File: src/rtl/coin_accumulator.sv
// -----------------------------------------------------------------------------
// coin_accumulator
//
// Collects coins into a running credit and hands that credit to a downstream
// vending stage. The user can finish early (commit), ask for the money back
// (cancel), or simply walk away, in which case the credit is offered
// automatically after a run of idle cycles.
//
// Parameters
//   TIMEOUT_CYCLES  consecutive COLLECT cycles without an accepted coin before
//                   the credit is offered automatically (2..65535)
//   MAX_CREDIT      credit ceiling (at most 127)
//
// Ports
//   i_clock         clock, rising-edge active
//   i_resetn        asynchronous reset, active-high
//   i_coin_valid    one-cycle strobe, a coin is present
//   i_coin_type     coin value code: 00=5, 01=10, 10=20, 11=50
//   i_commit        user "done" request (level)
//   i_cancel        user refund request (level)
//   i_ready         downstream accepts o_money this cycle
//   o_money_valid   credit is being offered downstream
//   o_money         offered credit, 0 when not offered
//   o_refund_valid  one-cycle refund strobe
//   o_refund        refund amount, 0 when no refund
//   o_coin_reject   one-cycle pulse, coin returned uncredited
//   o_busy          high whenever the block is not IDLE
// -----------------------------------------------------------------------------
module coin_accumulator #(
    parameter int TIMEOUT_CYCLES = 255,
    parameter int MAX_CREDIT     = 127
) (
    input  logic       i_clock,
    input  logic       i_resetn,
    input  logic       i_coin_valid,
    input  logic [1:0] i_coin_type,
    input  logic       i_commit,
    input  logic       i_cancel,
    input  logic       i_ready,
    output logic       o_money_valid,
    output logic [6:0] o_money,
    output logic       o_refund_valid,
    output logic [6:0] o_refund,
    output logic       o_coin_reject,
    output logic       o_busy
);

    typedef enum logic [1:0] {
        IDLE,
        COLLECT,
        OFFER,
        REFUND
    } state_t;

    localparam logic [7:0]  MAX_CREDIT_W = 8'(MAX_CREDIT);
    localparam logic [15:0] TIMEOUT_W    = 16'(TIMEOUT_CYCLES);

    state_t      state;
    state_t      state_next;
    logic [6:0]  credit;
    logic [6:0]  credit_next;
    logic [15:0] timer;
    logic [15:0] timer_next;
    logic        coin_reject;
    logic        coin_reject_next;

    logic [7:0]  coin_value;
    logic [7:0]  credit_sum;
    logic        coin_fits;
    logic        coin_accepted;
    logic [15:0] timer_inc;

    // Translate the coin code into its value, kept 8 bits wide so the
    // credit-plus-coin sum below can exceed 127 without wrapping.
    always_comb begin
        coin_value = 8'd5;
        case (i_coin_type)
            2'b00:   coin_value = 8'd5;
            2'b01:   coin_value = 8'd10;
            2'b10:   coin_value = 8'd20;
            2'b11:   coin_value = 8'd50;
            default: coin_value = 8'd5;
        endcase
    end

    assign credit_sum    = {1'b0, credit} + coin_value;
    assign coin_fits     = (credit_sum <= MAX_CREDIT_W);
    assign coin_accepted = i_coin_valid && coin_fits;
    assign timer_inc     = timer + 16'd1;

    // State, credit, idle timer and the reject pulse are all registered so
    // every output is a decode of flops; reset clears them asynchronously.
    always_ff @(posedge i_clock or posedge i_resetn) begin
        if (i_resetn) begin
            state       <= IDLE;
            credit      <= 7'd0;
            timer       <= 16'd0;
            coin_reject <= 1'b0;
        end else begin
            state       <= state_next;
            credit      <= credit_next;
            timer       <= timer_next;
            coin_reject <= coin_reject_next;
        end
    end

    // Next-state logic. In COLLECT, cancel outranks commit, which outranks
    // the idle timeout. A coin arriving with commit is credited before the
    // offer; a coin arriving with cancel is returned. A rejected coin does
    // not count as activity, so it lets the idle timer keep running.
    always_comb begin
        state_next       = state;
        credit_next      = credit;
        timer_next       = timer;
        coin_reject_next = 1'b0;

        case (state)
            IDLE: begin
                credit_next = 7'd0;
                timer_next  = 16'd0;
                if (i_coin_valid) begin
                    if (coin_value <= MAX_CREDIT_W) begin
                        credit_next = coin_value[6:0];
                        state_next  = COLLECT;
                    end else begin
                        coin_reject_next = 1'b1;
                    end
                end
            end

            COLLECT: begin
                if (i_cancel) begin
                    state_next       = REFUND;
                    timer_next       = 16'd0;
                    coin_reject_next = i_coin_valid;
                end else begin
                    if (coin_accepted) begin
                        credit_next = credit_sum[6:0];
                        timer_next  = 16'd0;
                    end else begin
                        coin_reject_next = i_coin_valid;
                        timer_next       = timer_inc;
                    end

                    if (i_commit) begin
                        state_next = OFFER;
                        timer_next = 16'd0;
                    end else if (!coin_accepted && (timer_inc == TIMEOUT_W)) begin
                        state_next = OFFER;
                        timer_next = 16'd0;
                    end
                end
            end

            OFFER: begin
                coin_reject_next = i_coin_valid;
                if (i_ready) begin
                    state_next  = IDLE;
                    credit_next = 7'd0;
                end else if (i_cancel) begin
                    state_next = REFUND;
                end
            end

            REFUND: begin
                coin_reject_next = i_coin_valid;
                state_next       = IDLE;
                credit_next      = 7'd0;
            end

            default: begin
                state_next  = IDLE;
                credit_next = 7'd0;
                timer_next  = 16'd0;
            end
        endcase
    end

    // Amount outputs are forced to zero outside their qualifying state so
    // downstream never sees a stale credit value.
    assign o_money_valid  = (state == OFFER);
    assign o_money        = (state == OFFER) ? credit : 7'd0;
    assign o_refund_valid = (state == REFUND);
    assign o_refund       = (state == REFUND) ? credit : 7'd0;
    assign o_coin_reject  = coin_reject;
    assign o_busy         = (state != IDLE);

    // Simulation-only guards on the credit invariants.
    a_credit_ceiling: assert property (@(posedge i_clock) disable iff (i_resetn)
        credit <= MAX_CREDIT_W[6:0]);
    a_offer_nonzero: assert property (@(posedge i_clock) disable iff (i_resetn)
        o_money_valid |-> (o_money != 7'd0));

endmodule
File: config.mk
export PLATFORM = asap7
export DESIGN_NAME = coin_accumulator
export DESIGN_NICKNAME = d
export VERILOG_FILES = /design/src/rtl/coin_accumulator.sv
export SDC_FILE = /design/constraint.sdc
export NUM_CORES = 1
export LEC_CHECK = 0
export ABC_AREA = 1
export BUFFER_PORTS_ARGS = -buffer_cell BUFx2_ASAP7_75t_R
export CORE_MARGIN = 0.75
export CORE_UTILIZATION = 50
export CORNER = WC
export CTS_BUF_LIST = BUFx2_ASAP7_75t_R
export DETAILED_ROUTE_END_ITERATION = 16
export PLACE_DENSITY = 0.75
export RECOVER_POWER = 50
export SYNTH_ARGS = -nofsm -noshare
export SYNTH_HDL_FRONTEND = slang
export SYNTH_SLANG_ARGS = --single-unit
File: constraint.sdc
# times in ps, capacitances in fF
create_clock -name i_clock -period 500 [get_ports i_clock]
set_input_delay 75 -clock i_clock [delete_from_list [all_inputs] [get_ports i_clock]]
set_output_delay 75 -clock i_clock [all_outputs]
set_load 0.5 [all_outputs]
# [After elaboration in Yosys (flattened, before gate mapping)]
# Index checks and enable logic that the tools add are counted.
[classes] reduce_logical=10 div_mod_pow=0 shift=0 bitwise_logic=0 add_sub_neg=2 eq_ne=14 mul=0 mux=27 order_cmp=2
[ops] op="$mux 16" n=4
[ops] op="$mux 7" n=7
[ops] op="$pmux 16 s2" n=1
[ops] op="$pmux 8 s4" n=1
[ops] op="$pmux 7 s4" n=1
[ops] op="$add 16x1->16 const B" n=1
[ops] op="$eq 16x8->1 const B" n=1
[ops] op="$le 8x7->1 const B" n=2
[ops] op="$mux 2" n=7
[ops] op="$ne 2x2->1 const B" n=5
[ops] op="$add 7x8->8" n=1
[ops] op="$eq 2x2->1 const B" n=4
[ops] op="$pmux 2 s4" n=1
[ops] op="$eq 2x1->1 const B" n=2
[ops] op="$logic_not 2->1" n=2
[ops] op="$mux 1" n=4
[ops] op="$ne 4x4->1 const B" n=1
[ops] op="$reduce_and 4->1" n=1
[ops] op="$reduce_bool 2->1" n=2
[ops] op="$ne 3x3->1 const B" n=1
[ops] op="$pmux 1 s3" n=1
[ops] op="$reduce_and 3->1" n=1
[ops] op="$logic_and 1x1->1" n=2
[ops] op="$reduce_or 2->1" n=1
[ops] op="$logic_not 1->1" n=1
[word_totals] wordCells=59 ramBits=0 ff_bits=26 output_inout_bits=18 latch_bits=0 memories=0 mem_bits_ro=0

# [Longest topological paths before layout]
# Gate-level depths: netlist of run 1.
[depth] ltp_word=11 ltp_mapped=13

# [Least setup slack after synthesis of run 1]
# Ideal clock, no wire load.
[synth_path] path_type="input to register" startpoint="in i_coin_type[1]" endpoint="reg timer[1]" setup_ps=41.3 t_arrival_ps=494.3 stages=13 n_path_buf=2 slack_ps=-35.7 cell_sequence="BUFx3 > NOR2x1 > AND2x2 > FAx1 > INVx1 > NAND2x1 > OAI21x1 > AOI21x1 > OAI21x1 > BUFx4f > INVx1 > OR3x2 > OAI22x1"
[synth_via] elab_chain_len=11 elab_cells_between_ends=15
[synth_rtl] element="from (decl)" line="36" rtl="input logic [1:0] i_coin_type,"
[synth_rtl] element="$eq 2x2->1, or another cell as far along" line="77" rtl="case (i_coin_type)"
[synth_rtl] element="$pmux 8 s4 (*)" line="77"
[synth_rtl] element="$add 7x8->8 (*)" line="86" rtl="assign credit_sum = {1'b0, credit} + coin_value;"
[synth_rtl] element="$le 8x7->1 (*)" line="87" rtl="assign coin_fits = (credit_sum <= MAX_CREDIT_W);"
[synth_rtl] element="$logic_and 1x1->1 (*)" line="88" rtl="assign coin_accepted = i_coin_valid && coin_fits;"
[synth_rtl] element="$logic_not 1->1" line="148" rtl="end else if (!coin_accepted && (timer_inc == TIMEOUT_W)) begin"
[synth_rtl] element="$logic_and 1x1->1" line="148"
[synth_rtl] element="$mux 16 (*)" line="148"
[synth_rtl] element="$mux 16 (*)" line="145" rtl="if (i_commit) begin"
[synth_rtl] element="$mux 16 (*)" line="132" rtl="if (i_cancel) begin"
[synth_rtl] element="$pmux 16 s2 (*)" line="117" rtl="case (state)"
[synth_rtl] element="to (signal assigned)" line="102" rtl="timer <= timer_next;"
[synth_rtl] element="to (decl)" line="62" rtl="logic [15:0] timer;"
# Mark *: on every way between the ends. The rest lies on a longest branch, timed or not. The select of a mux whose other input is x is not followed.
# A chain may end at the register's enable or synchronous reset.

# [Worst setup path after layout of run 1]
[layout_path] startpoint="reg timer[3]" endpoint="reg timer[12]"
[layout_via] elab_chain_len=7 elab_cells_between_ends=8
[layout_rtl] element="$add 16x1->16 (*)" line="89" rtl="assign timer_inc = timer + 16'd1;"
[layout_rtl] element="$eq 16x8->1" line="148"
[layout_rtl] element="$logic_and 1x1->1" line="148"
[layout_rtl] element="$mux 16 (*)" line="148"
[layout_rtl] element="$mux 16 (*)" line="145"
[layout_rtl] element="$mux 16 (*)" line="132"
[layout_rtl] element="$pmux 16 s2 (*)" line="117"
# Mark *: on every way between the ends. The rest lies on a longest branch, timed or not.

==> results.sh, run 1 <==
export IMPL_gr_total_overflow=0
export IMPL_finalSetupViolCount=0
export IMPL_clk_pin_slew_worst_paths_ps=77
export IMPL_drtIter0Drc=22
export IMPL_drtAntennaViolNets=0
export IMPL_critPathLaunchType="flop"
export IMPL_synth_fa_ha_area_share_pct=0.657
export IMPL_dieArea_um2=88.0
export IMPL_m4_length_um=66
export IMPL_grt_setup_unrepaired="yes"
export IMPL_port_buffers=25
export IMPL_criticalPathCategory="reg2reg"
export IMPL_wirelength_um=601
export IMPL_post_drt_wl_per_cell_um=1.57
export IMPL_dpl_hpwl_um=477
export IMPL_placed_cell_area_um2=37.4
export IMPL_timing_fmax_ghz=2.04
export IMPL_crit_family="simple AND/OR/NAND/NOR gates"
export IMPL_grt_max_degree=27
export IMPL_crit_path_max_fanout=6
export IMPL_die_w_um=9.38
export IMPL_cts_sinks=26
export IMPL_outcome="finished, final reports clean"
export IMPL_crit_buf_inv=1
export IMPL_synthCells=247
export IMPL_cts_root_buf="BUFx2"
export IMPL_die_h_um=9.38
export IMPL_initial_core_util_pct=52.5
export IMPL_hold_path_class="in2reg"
export IMPL_fillers=317
export IMPL_max_slew_margin_pct=45.5
export IMPL_peakVddDrop_mv=1.88
export IMPL_register_area_um2=9.86
export IMPL_final_nets=338
export IMPL_wl_m2_um=225
export IMPL_syn2layout_area_growth_pct=22.7
export IMPL_synthSimpleGateAreaFrac_pct=33.5
export IMPL_coreArea_um2=59.2
export IMPL_cp_required_ps=545
export IMPL_leakagePower_uw=0.422
export IMPL_ys_ff_latch=26
export IMPL_drv_slew=0
export IMPL_final_util_pct=64.4
export IMPL_ys_types=33
export IMPL_grt_total_usage_pct=8.78
export IMPL_synth_compound_area_share_pct=20.0
export IMPL_worst_slew_pin_slew_ps=174
export IMPL_drive_gt1_share_pct=36.0
export IMPL_synth_xor_area_share_pct=4.69
export IMPL_diodes=0
export IMPL_drt_vias_per_instance=6.16
export IMPL_h_tree_depth=1
export IMPL_power_uw=179
export IMPL_globalplace_congestion=0.564
export IMPL_final_cell_area_um2=38.1
export IMPL_synth_comb_area_leader="simple AND/OR/NAND/NOR gates"
export IMPL_grt_pass1_wl_mm=1.00
export IMPL_io_pins=26
export IMPL_clk_path_buf_depth=2
export IMPL_dp_cells=375
export IMPL_cts_tree="done"
export IMPL_yosysSeqAreaShare_pct=31.7
export IMPL_clk_latency_ps=80
export IMPL_grt_pass1_vias=2203
export IMPL_yosysWarnings=1
export IMPL_cts_buffers=3
export IMPL_firstDrtPassIters=4
export IMPL_rows=28
export IMPL_route_detailed_drc=0
export IMPL_crit_arrival_ps=535
export IMPL_skew_ps=11.3
export IMPL_hold_viol=0
export IMPL_routed_wl_m3_um=295
export IMPL_slowest_stage="DFFASRHQNx1"
export IMPL_crit_path_cell_trace="NOR2x2 -> NAND2x2 -> NOR3x2 -> XOR2x2 -> NOR3x1 -> NAND3x1 -> OAI21x1 -> BUFx6f -> OAI22x1"
export IMPL_stdcell_count=384
export IMPL_crit_path_end_kind="flop"
export IMPL_powerDensity_nw_per_um2=4710
export IMPL_synth_area_um2=31.1
export IMPL_multi_input_area_um2=18.4
export IMPL_via_count=2365
export IMPL_slowest_delay_ps=118
export IMPL_synth_area_per_cell_um2=0.126
export IMPL_period_share_pct=98.1
export IMPL_maxCapViolations=0
export IMPL_min_period_ps=490
state kept, by name (all words and copies together), names as in the netlist:
register,count
state,2
timer,16
credit,7
o_coin_reject,1
worst paths after layout:
check | startpoint | endpoint | slack [ps] | cells past startpoint
setup reg to reg | timer[3]$_DFFE_PP0P_ | timer[12]$_DFFE_PP0P_ | 10 | 9
hold / removal | i_coin_valid | o_coin_reject$_DFF_PP0_ | 17 | 2
max in group asynchronous | i_resetn | credit[1]$_DFFE_PP0P_ | 401 | 3
min in group asynchronous | i_resetn | o_coin_reject$_DFF_PP0_ | 48 | 3
setup / recovery | timer[3]$_DFFE_PP0P_ | timer[12]$_DFFE_PP0P_ | 10 | 9
hold reg to reg | timer[13]$_DFFE_PP0P_ | timer[13]$_DFFE_PP0P_ | 79 | 1
per-stage QoR:
step | TNS (ps) | hold slack (ps) | worst slack, ps
final | 0 | 17.4 | 9.68
after global routing | -47.9 | 15.3 | -5.65
after CTS | 0 | 19.5 | 5.78
after detailed placement | -48.3 | 81.4 | -8.35
after floorplan | -225 | 76.7 | -22.9
after global placement | 0 | 80.3 | 5.16
worst reg2reg max path: stages, from the launching register on:
cell and delay, ps:
DFFASRHQNx1 118, NOR2x2 30, NAND2x2 44, NOR3x2 49, XOR2x2 66, NOR3x1 23, NAND3x1 26, OAI21x1 34
BUFx6f 42, OAI22x1 23
routing by layer:
layer	vias up	GRT usage, %	share of wire, %
M7	-	0	0
M6	0	0	0
M5	0	2.01	2.3
M4	20	1.41	11
M3	157	18.0	49
M2	1258	21.0	37
M1	930	-	-
logic make-up after synthesis:
kind of cell             count (synthesis)
other                                    1
adder cells (fa/ha/maj)                  1
buffers and inverters                   53
flip-flops                              26
XOR/XNOR                                 9
AO/OA/AOI/OAI                           53
AND/OR/NAND/NOR                        104
where the power goes:
group | leakage, uW | switching (uW) | internal [uW] | total [uW]
Combinational | 0.368 | 62.6 | 48.2 | 111
Sequential | 0.0496 | 5.70 | 41.5 | 47.2
Clock | 0.00389 | 15.4 | 5.63 | 21.0
Total | 0.422 | 83.7 | 95.3 | 179
placed cells by master (no fill, tap or decap), drive strengths merged, types with 2 or more instances in the layout:
cell / instances
OAI21: 10
INV: 44
NOR2: 23
XOR2: 7
XNOR2: 2
OR3: 6
NAND2: 23
NAND3: 5
DFFASRHQN: 26
AO21: 13
AND2: 19
OAI22: 16
AO32: 5
OR2: 5
AND3: 18
NOR3: 5
BUF: 65
TIEHI: 26
OA21: 3
AOI21: 6
layout make-up:
class | count | area share (%)
inverters | 43 | 5.17
multi-input cells | 167 | 48.2
clock inverters | 1 | 0.191
flip-flops and latches | 26 | 25.9
well taps | 56 | 4.29
tie cells | 26 | 2.99
repair buffers | 62 | 12.7
clock buffers | 3 | 0.574
cells in the mapped netlist:
library cell  number  area share, %
NOR3x2             1           0.94
BUFx4f             1           0.38
AOI21x1            6            2.3
AND2x2            19            5.4
FAx1               1           0.66
BUFx3              2           0.56
NOR2x1            20            5.6
NOR3x1             4            2.1
XOR2x2             6            3.1
AND3x1            15            4.2
NAND3x1            5            2.6
AO32x1             5            1.9
OR3x1              5            1.4
OR2x4              1           0.38
INVx3              1           0.23
OR3x2              1           0.33
DFFASRHQNx1       26             32
BUFx2              5            1.2
TIEHIx1            1           0.14
NOR2x2             3            1.4
AO21x1            13            3.7
OR2x2              4            1.1
NAND2x1           20            5.6
AND3x2             3           0.99
OAI22x1           16            7.5
OA21x2             3           0.99
INVx1             41            5.8
INVx2              1           0.19
XOR2x1             1           0.56
NAND2x2            3            1.4
XNOR2x2            2            1.0
BUFx6f             2           0.94
OAI21x1           10            3.8
repair_timing:
| item | in CTS | in global routing |
|---|---|---|
| hold buffers | 0 | 0 |
| gates resized for setup | 0 | 5 |
| hold endpoints to repair | 0 | 0 |
| setup buffers | 0 | 5 |
| setup endpoints to repair | 0 | 25 |
Power figures use the tool's default switching activity.
==> run 2: changes to the inputs <==
- CORE_ASPECT_RATIO: not set -> 1.25
- CORE_UTILIZATION: 50 -> 45
- PLACE_DENSITY: 0.75 -> 0.69
- SETUP_SLACK_MARGIN: not set -> 10.0
==> results.sh, run 2 (synthesis results as in run 1) <==
export IMPL_clk_latency_ps=77
export IMPL_drtAntennaViolNets=0
export IMPL_dpl_hpwl_um=467
export IMPL_firstDrtPassIters=4
export IMPL_final_nets=338
export IMPL_largest_reg_flops=16
export IMPL_period_share_pct=96.3
export IMPL_gr_total_overflow=0
export IMPL_final_common_cell="BUFx2"
export IMPL_timing_fmax_ghz=2.08
export IMPL_syn2layout_area_growth_pct=23.6
export IMPL_skew_ps=9.68
export IMPL_fin_setup_tns_ps=0
export IMPL_post_drt_wl_per_cell_um=1.50
export IMPL_grt_setup_unrepaired="yes"
export IMPL_dpl_worst_slack_ps=-5.31
export IMPL_register_area_um2=9.86
export IMPL_reg_top3="timer: 16 flops, credit: 7 flops, state: 2 flops"
export IMPL_grt_pass1_vias=2258
export IMPL_peakVddDrop_mv=1.22
export IMPL_power_uw=177
export IMPL_setup_ws_ps=18.6
export IMPL_drv_slew=0
export IMPL_outcome="finished, final reports clean"
export IMPL_clk_path_buf_depth=2
export IMPL_rows=34
export IMPL_clk_pin_slew_worst_paths_ps=69
export IMPL_drt_vias_per_instance=5.98
export IMPL_fillers=371
export IMPL_grt_max_degree=19
export IMPL_cts_sinks=26
export IMPL_criticalPathCategory="reg2reg"
export IMPL_die_h_um=10.8
export IMPL_max_slew_margin_pct=57.1
export IMPL_diodes=0
export IMPL_crit_path_end_kind="flop"
export IMPL_finalSetupViolCount=0
export IMPL_slowest_delay_ps=122
export IMPL_grt_pass1_wl_um=999
export IMPL_hold_viol=0
export IMPL_holdBufCountCts=0
export IMPL_grt_total_usage_pct=8.11
export IMPL_cts_tree="done"
export IMPL_drive_gt1_share_pct=36.3
export IMPL_die_w_um=8.93
export IMPL_globalplace_congestion=0.525
export IMPL_cts_buffers=3
export IMPL_h_tree_depth=1
export IMPL_worst_slew_pin_slew_ps=137
export IMPL_coreArea_um2=67.9
export IMPL_cp_required_ps=548
export IMPL_multi_input_area_um2=18.4
export IMPL_cts_root_buf="BUFx2"
export IMPL_powerDensity_nw_per_um2=4610
export IMPL_maxCapViolations=0
export IMPL_dieArea_um2=96.3
export IMPL_route_detailed_drc=0
export IMPL_crit_path_max_fanout=10
export IMPL_io_pins=26
export IMPL_crit_arrival_ps=529
export IMPL_drtIter0Drc=36
export IMPL_hold_path_class="in2async"
export IMPL_final_cell_mix="57 x BUFx2, 38 x INVx1, 26 x DFFASRHQNx1, 26 x TIEHIx1, 20 x NAND2x1"
export IMPL_crit_path_cell_trace="NOR2x2 -> BUFx4f -> AND3x2 -> NOR3x1 -> NAND2x1 -> NOR2x1 -> NAND3x1 -> OAI21x1 -> BUFx6f -> OAI22x1"
export IMPL_min_period_ps=481
export IMPL_regMostFlops="timer"
export IMPL_port_buffers=25
export IMPL_slowest_stage="DFFASRHQNx1"
export IMPL_leakagePower_uw=0.421
export IMPL_initial_core_util_pct=45.7
export IMPL_critPathLaunchType="flop"
export IMPL_via_count=2367
export IMPL_wirelength_um=594
## run 2: stage by stage
| step | hold WS (ps) | util, % | std cells | instance area, um^2 |
|---|---|---|---|---|
| after floorplan | 76.7 | - | 272 | 32.4 |
| after global placement | 81.5 | 55.4 | 388 | 37.6 |
| after detailed placement | 82.1 | 55.4 | 388 | 37.6 |
| after CTS | 15.6 | 56.1 | 393 | 38.1 |
| after global routing | 15.8 | 56.5 | 396 | 38.4 |
| final | 16.8 | 56.5 | 396 | 38.4 |
## run 2: worst paths after layout
kind | endpoint | slack (ps) | cells past startpoint | start
max | timer[7]$_DFFE_PP0P_ | 19 | 10 | timer[0]$_DFFE_PP0P_
min | credit[0]$_DFFE_PP0P_ | 17 | 2 | i_resetn
max reg2reg | timer[7]$_DFFE_PP0P_ | 19 | 10 | timer[0]$_DFFE_PP0P_
min reg2reg | timer[12]$_DFFE_PP0P_ | 79 | 1 | timer[12]$_DFFE_PP0P_
max in group asynchronous | timer[4]$_DFFE_PP0P_ | 339 | 3 | i_resetn
min in group i_clock | o_coin_reject$_DFF_PP0_ | 21 | 2 | i_coin_valid
## run 2: report_power, final
group	switching, uW	internal, uW	leakage (uW)	total [uW]
Clock	15.0	5.34	0.00354	20.4
Sequential	5.26	41.5	0.0496	46.8
Combinational	63.0	46.5	0.368	110
Total	83.3	93.3	0.421	177
## run 2: what timing repair did
item | 4_1_cts | 5_1_grt
pin swaps | 3 | 1
endpoints found under the setup margin | 22 | 19
gates resized for setup | 4 | 4
setup buffers | 1 | 3
## run 2: cell type report
class	count	share of cell area (%)
clock buffers	3	0.570
inverters	43	5.20
clock inverters	1	0.152
tie cells	26	2.96
multi-input cells	167	48.0
well taps	68	5.17
repair buffers	62	12.3
flip-flops and latches	26	25.7
## run 2: metal layers
| metal | global-route usage, % | vias to the layer above | routed length (um) |
|---|---|---|---|
| M1 | - | 930 | - |
| M2 | 16.6 | 1317 | 211 |
| M3 | 19.2 | 107 | 335 |
| M4 | 1.61 | 13 | 36 |
| M5 | 1.45 | 0 | 10 |
| M6 | 0 | 0 | 0 |
| M7 | 0 | - | 0 |
## run 2: worst max-delay path: cells and delay by family (launching register included)
family	cells	cell delay (ps)
AND/OR/NAND/NOR	6	183
AO/OA/AOI/OAI	2	59
buffers and inverters	2	87
flip-flops	1	122
==> run 3: changes to the inputs <==
- CELL_PAD_IN_SITES_DETAIL_PLACEMENT: not set -> 1
- CELL_PAD_IN_SITES_GLOBAL_PLACEMENT: not set -> 1
- CORE_UTILIZATION: 45 -> 43
- PLACE_DENSITY: 0.69 -> 0.8
==> results.sh, run 3 (synthesis results as in run 1) <==
export IMPL_outcome="finished, final reports clean"
export IMPL_reg_top3="timer: 16 flops, credit: 7 flops, state: 2 flops"
export IMPL_largest_reg_flops=16
export IMPL_intPower_uw=93.7
export IMPL_globalplace_congestion=0.552
export IMPL_drtIter0Drc=28
export IMPL_p_sw_uw=85.8
export IMPL_dpl_hpwl_um=527
export IMPL_crit_path_cell_trace="NOR2x2 -> NAND2x2 -> NOR3x2 -> XOR2x2 -> NOR3x1 -> NAND3x1 -> OAI21x1 -> BUFx6f -> OAI22x1"
export IMPL_r2r_end="timer[11]$_DFFE_PP0P_"
export IMPL_finalSetupViolCount=0
export IMPL_drtAntennaViolNets=0
export IMPL_worst_slew_pin_slew_ps=130
export IMPL_netSwitchingFraction_pct=47.7
export IMPL_port_buffers=25
export IMPL_powerDensity_nw_per_um2=4690
export IMPL_seqPwrFrac_pct=26.0
export IMPL_final_nets=337
export IMPL_slowest_stage="DFFASRHQNx1"
export IMPL_m4_length_um=31
export IMPL_diodes=0
export IMPL_gr_total_overflow=0
export IMPL_timing_fmax_ghz=2.04
export IMPL_fillers=572
export IMPL_cts_buffers=3
export IMPL_drv_slew=0
export IMPL_h_tree_depth=1
export IMPL_skew_ps=10.2
export IMPL_holdBufCountCts=0
export IMPL_rr_worst_depth=9
export IMPL_clk_latency_ps=79
export IMPL_final_common_cell="BUFx2"
export IMPL_cts_root_buf="BUFx2"
export IMPL_crit_path_max_fanout=6
export IMPL_route_detailed_drc=0
export IMPL_maxCapViolations=0
export IMPL_drive_gt1_share_pct=35.8
export IMPL_die_w_um=9.10
export IMPL_hold_ws_ps=7.19
export IMPL_placed_cell_area_um2=37.5
export IMPL_min_period_ps=489
export IMPL_crit_arrival_ps=536
export IMPL_clk_pin_slew_worst_paths_ps=77
export IMPL_post_drt_wl_per_cell_um=1.70
export IMPL_critPathLaunchType="flop"
export IMPL_max_slew_margin_pct=59.4
export IMPL_hold_path_class="in2async"
export IMPL_via_count=2359
export IMPL_initial_core_util_pct=44.7
export IMPL_r2r_start="timer[3]$_DFFE_PP0P_"
export IMPL_crit_path_end_kind="flop"
export IMPL_r2r_setup_slack_ps=11
export IMPL_regMostFlops="timer"
export IMPL_period_share_pct=97.9
export IMPL_cts_sinks=26
export IMPL_wl_m2_um=239
export IMPL_clk_path_buf_depth=2
export IMPL_rows=34
export IMPL_firstDrtPassIters=4
export IMPL_hold_viol=0
export IMPL_final_cell_area_um2=38.3
export IMPL_syn2layout_area_growth_pct=23.4
export IMPL_final_cell_mix="56 x BUFx2, 39 x INVx1, 26 x DFFASRHQNx1, 26 x TIEHIx1, 20 x NAND2x1"
export IMPL_slowest_delay_ps=118
export IMPL_criticalPathCategory="reg2reg"
export IMPL_grt_total_usage_pct=8.78
export IMPL_wirelength_um=670
export IMPL_leakagePower_uw=0.419
export IMPL_clockPowerShare_pct=11.8
export IMPL_grt_max_degree=19
export IMPL_routed_wl_m3_um=381
export IMPL_dieArea_um2=100
export IMPL_cp_required_ps=546
export IMPL_coreArea_um2=69.4
export IMPL_p_comb_share_pct=62.1
export IMPL_grt_pass1_wl_mm=1.10
export IMPL_drt_vias_per_instance=5.97
export IMPL_die_h_um=11.0
export IMPL_peakVddDrop_mv=1.13
export IMPL_grt_setup_unrepaired="yes"
export IMPL_cts_tree="done"
export IMPL_grt_pass1_vias=2369
export IMPL_io_pins=26
-- run 3: area by class of cell --
class	instances	area [um^2]	area share [%]
Clock buffer	3	0.219	0.571
Tie cell	26	1.14	2.97
Inverter	43	2.00	5.21
Timing Repair Buffer	61	4.65	12.1
Sequential cell	26	9.86	25.7
Tap cell	68	1.98	5.17
Multi-Input combinational cell	167	18.4	48.0
Clock inverter	1	0.0729	0.190
-- run 3: metrics by stage --
stage	cells	util, %	power, uW	setup WS [ps]	TNS [ps]
detailed placement	385	54.0	157	1.34	0
global placement	385	54.0	155	10.1	0
global route	395	55.2	189	-5.77	-30.2
finish	395	55.2	180	10.6	0
floorplan	272	-	133	-22.9	-220
CTS	391	54.7	179	12.6	0
-- run 3: worst max-delay path by stage --
stage | depth (start not counted) | to | startpoint
after global placement | 13 | timer[14]$_DFFE_PP0P_ | i_coin_type[0]
after detailed placement | 13 | timer[14]$_DFFE_PP0P_ | i_coin_type[0]
final | 9 | timer[11]$_DFFE_PP0P_ | timer[3]$_DFFE_PP0P_
after global routing | 10 | timer[14]$_DFFE_PP0P_ | timer[0]$_DFFE_PP0P_
after floorplan | 9 | timer[3]$_DFFE_PP0P_ | timer[0]$_DFFE_PP0P_
after CTS | 10 | timer[14]$_DFFE_PP0P_ | timer[0]$_DFFE_PP0P_
-- run 3: critical path, delay by kind of cell (launching register included) --
kind | cells | cell delay (ps)
simple gates | 5 | 161
flops | 1 | 118
xor+xnor | 1 | 67
compound gates | 2 | 60
buf+inv | 1 | 44
-- run 3: per-layer routing --
| metal | global-route usage [%] | vias to the layer above | share of wire (%) |
|---|---|---|---|
| M6 | 0 | 0 | 0 |
| M7 | 0 | - | 0 |
| M5 | 2.35 | 0 | 2.7 |
| M3 | 20.4 | 87 | 57 |
| M2 | 18.3 | 1323 | 36 |
| M1 | - | 929 | - |
| M4 | 0.854 | 20 | 4.6 |
-- run 3: power groups by stage --
stage / combinational, uW / clock, uW / sequential (uW)
6_report: 112 / 21.3 / 46.9
5_1_grt: 118 / 23.0 / 47.3
4_1_cts: 111 / 21.5 / 46.8
3_5_place_dp: 109 / 0 / 47.8
3_3_place_gp: 108 / 0 / 47.8
2_1_floorplan: 85.4 / 0 / 47.4
-- run 3: timing repair --
item	4_1_cts	5_1_grt
cloned	0	1
setup buffers	2	3
resized for setup	3	3
setup endpoints to repair	23	16
pin swaps	3	8
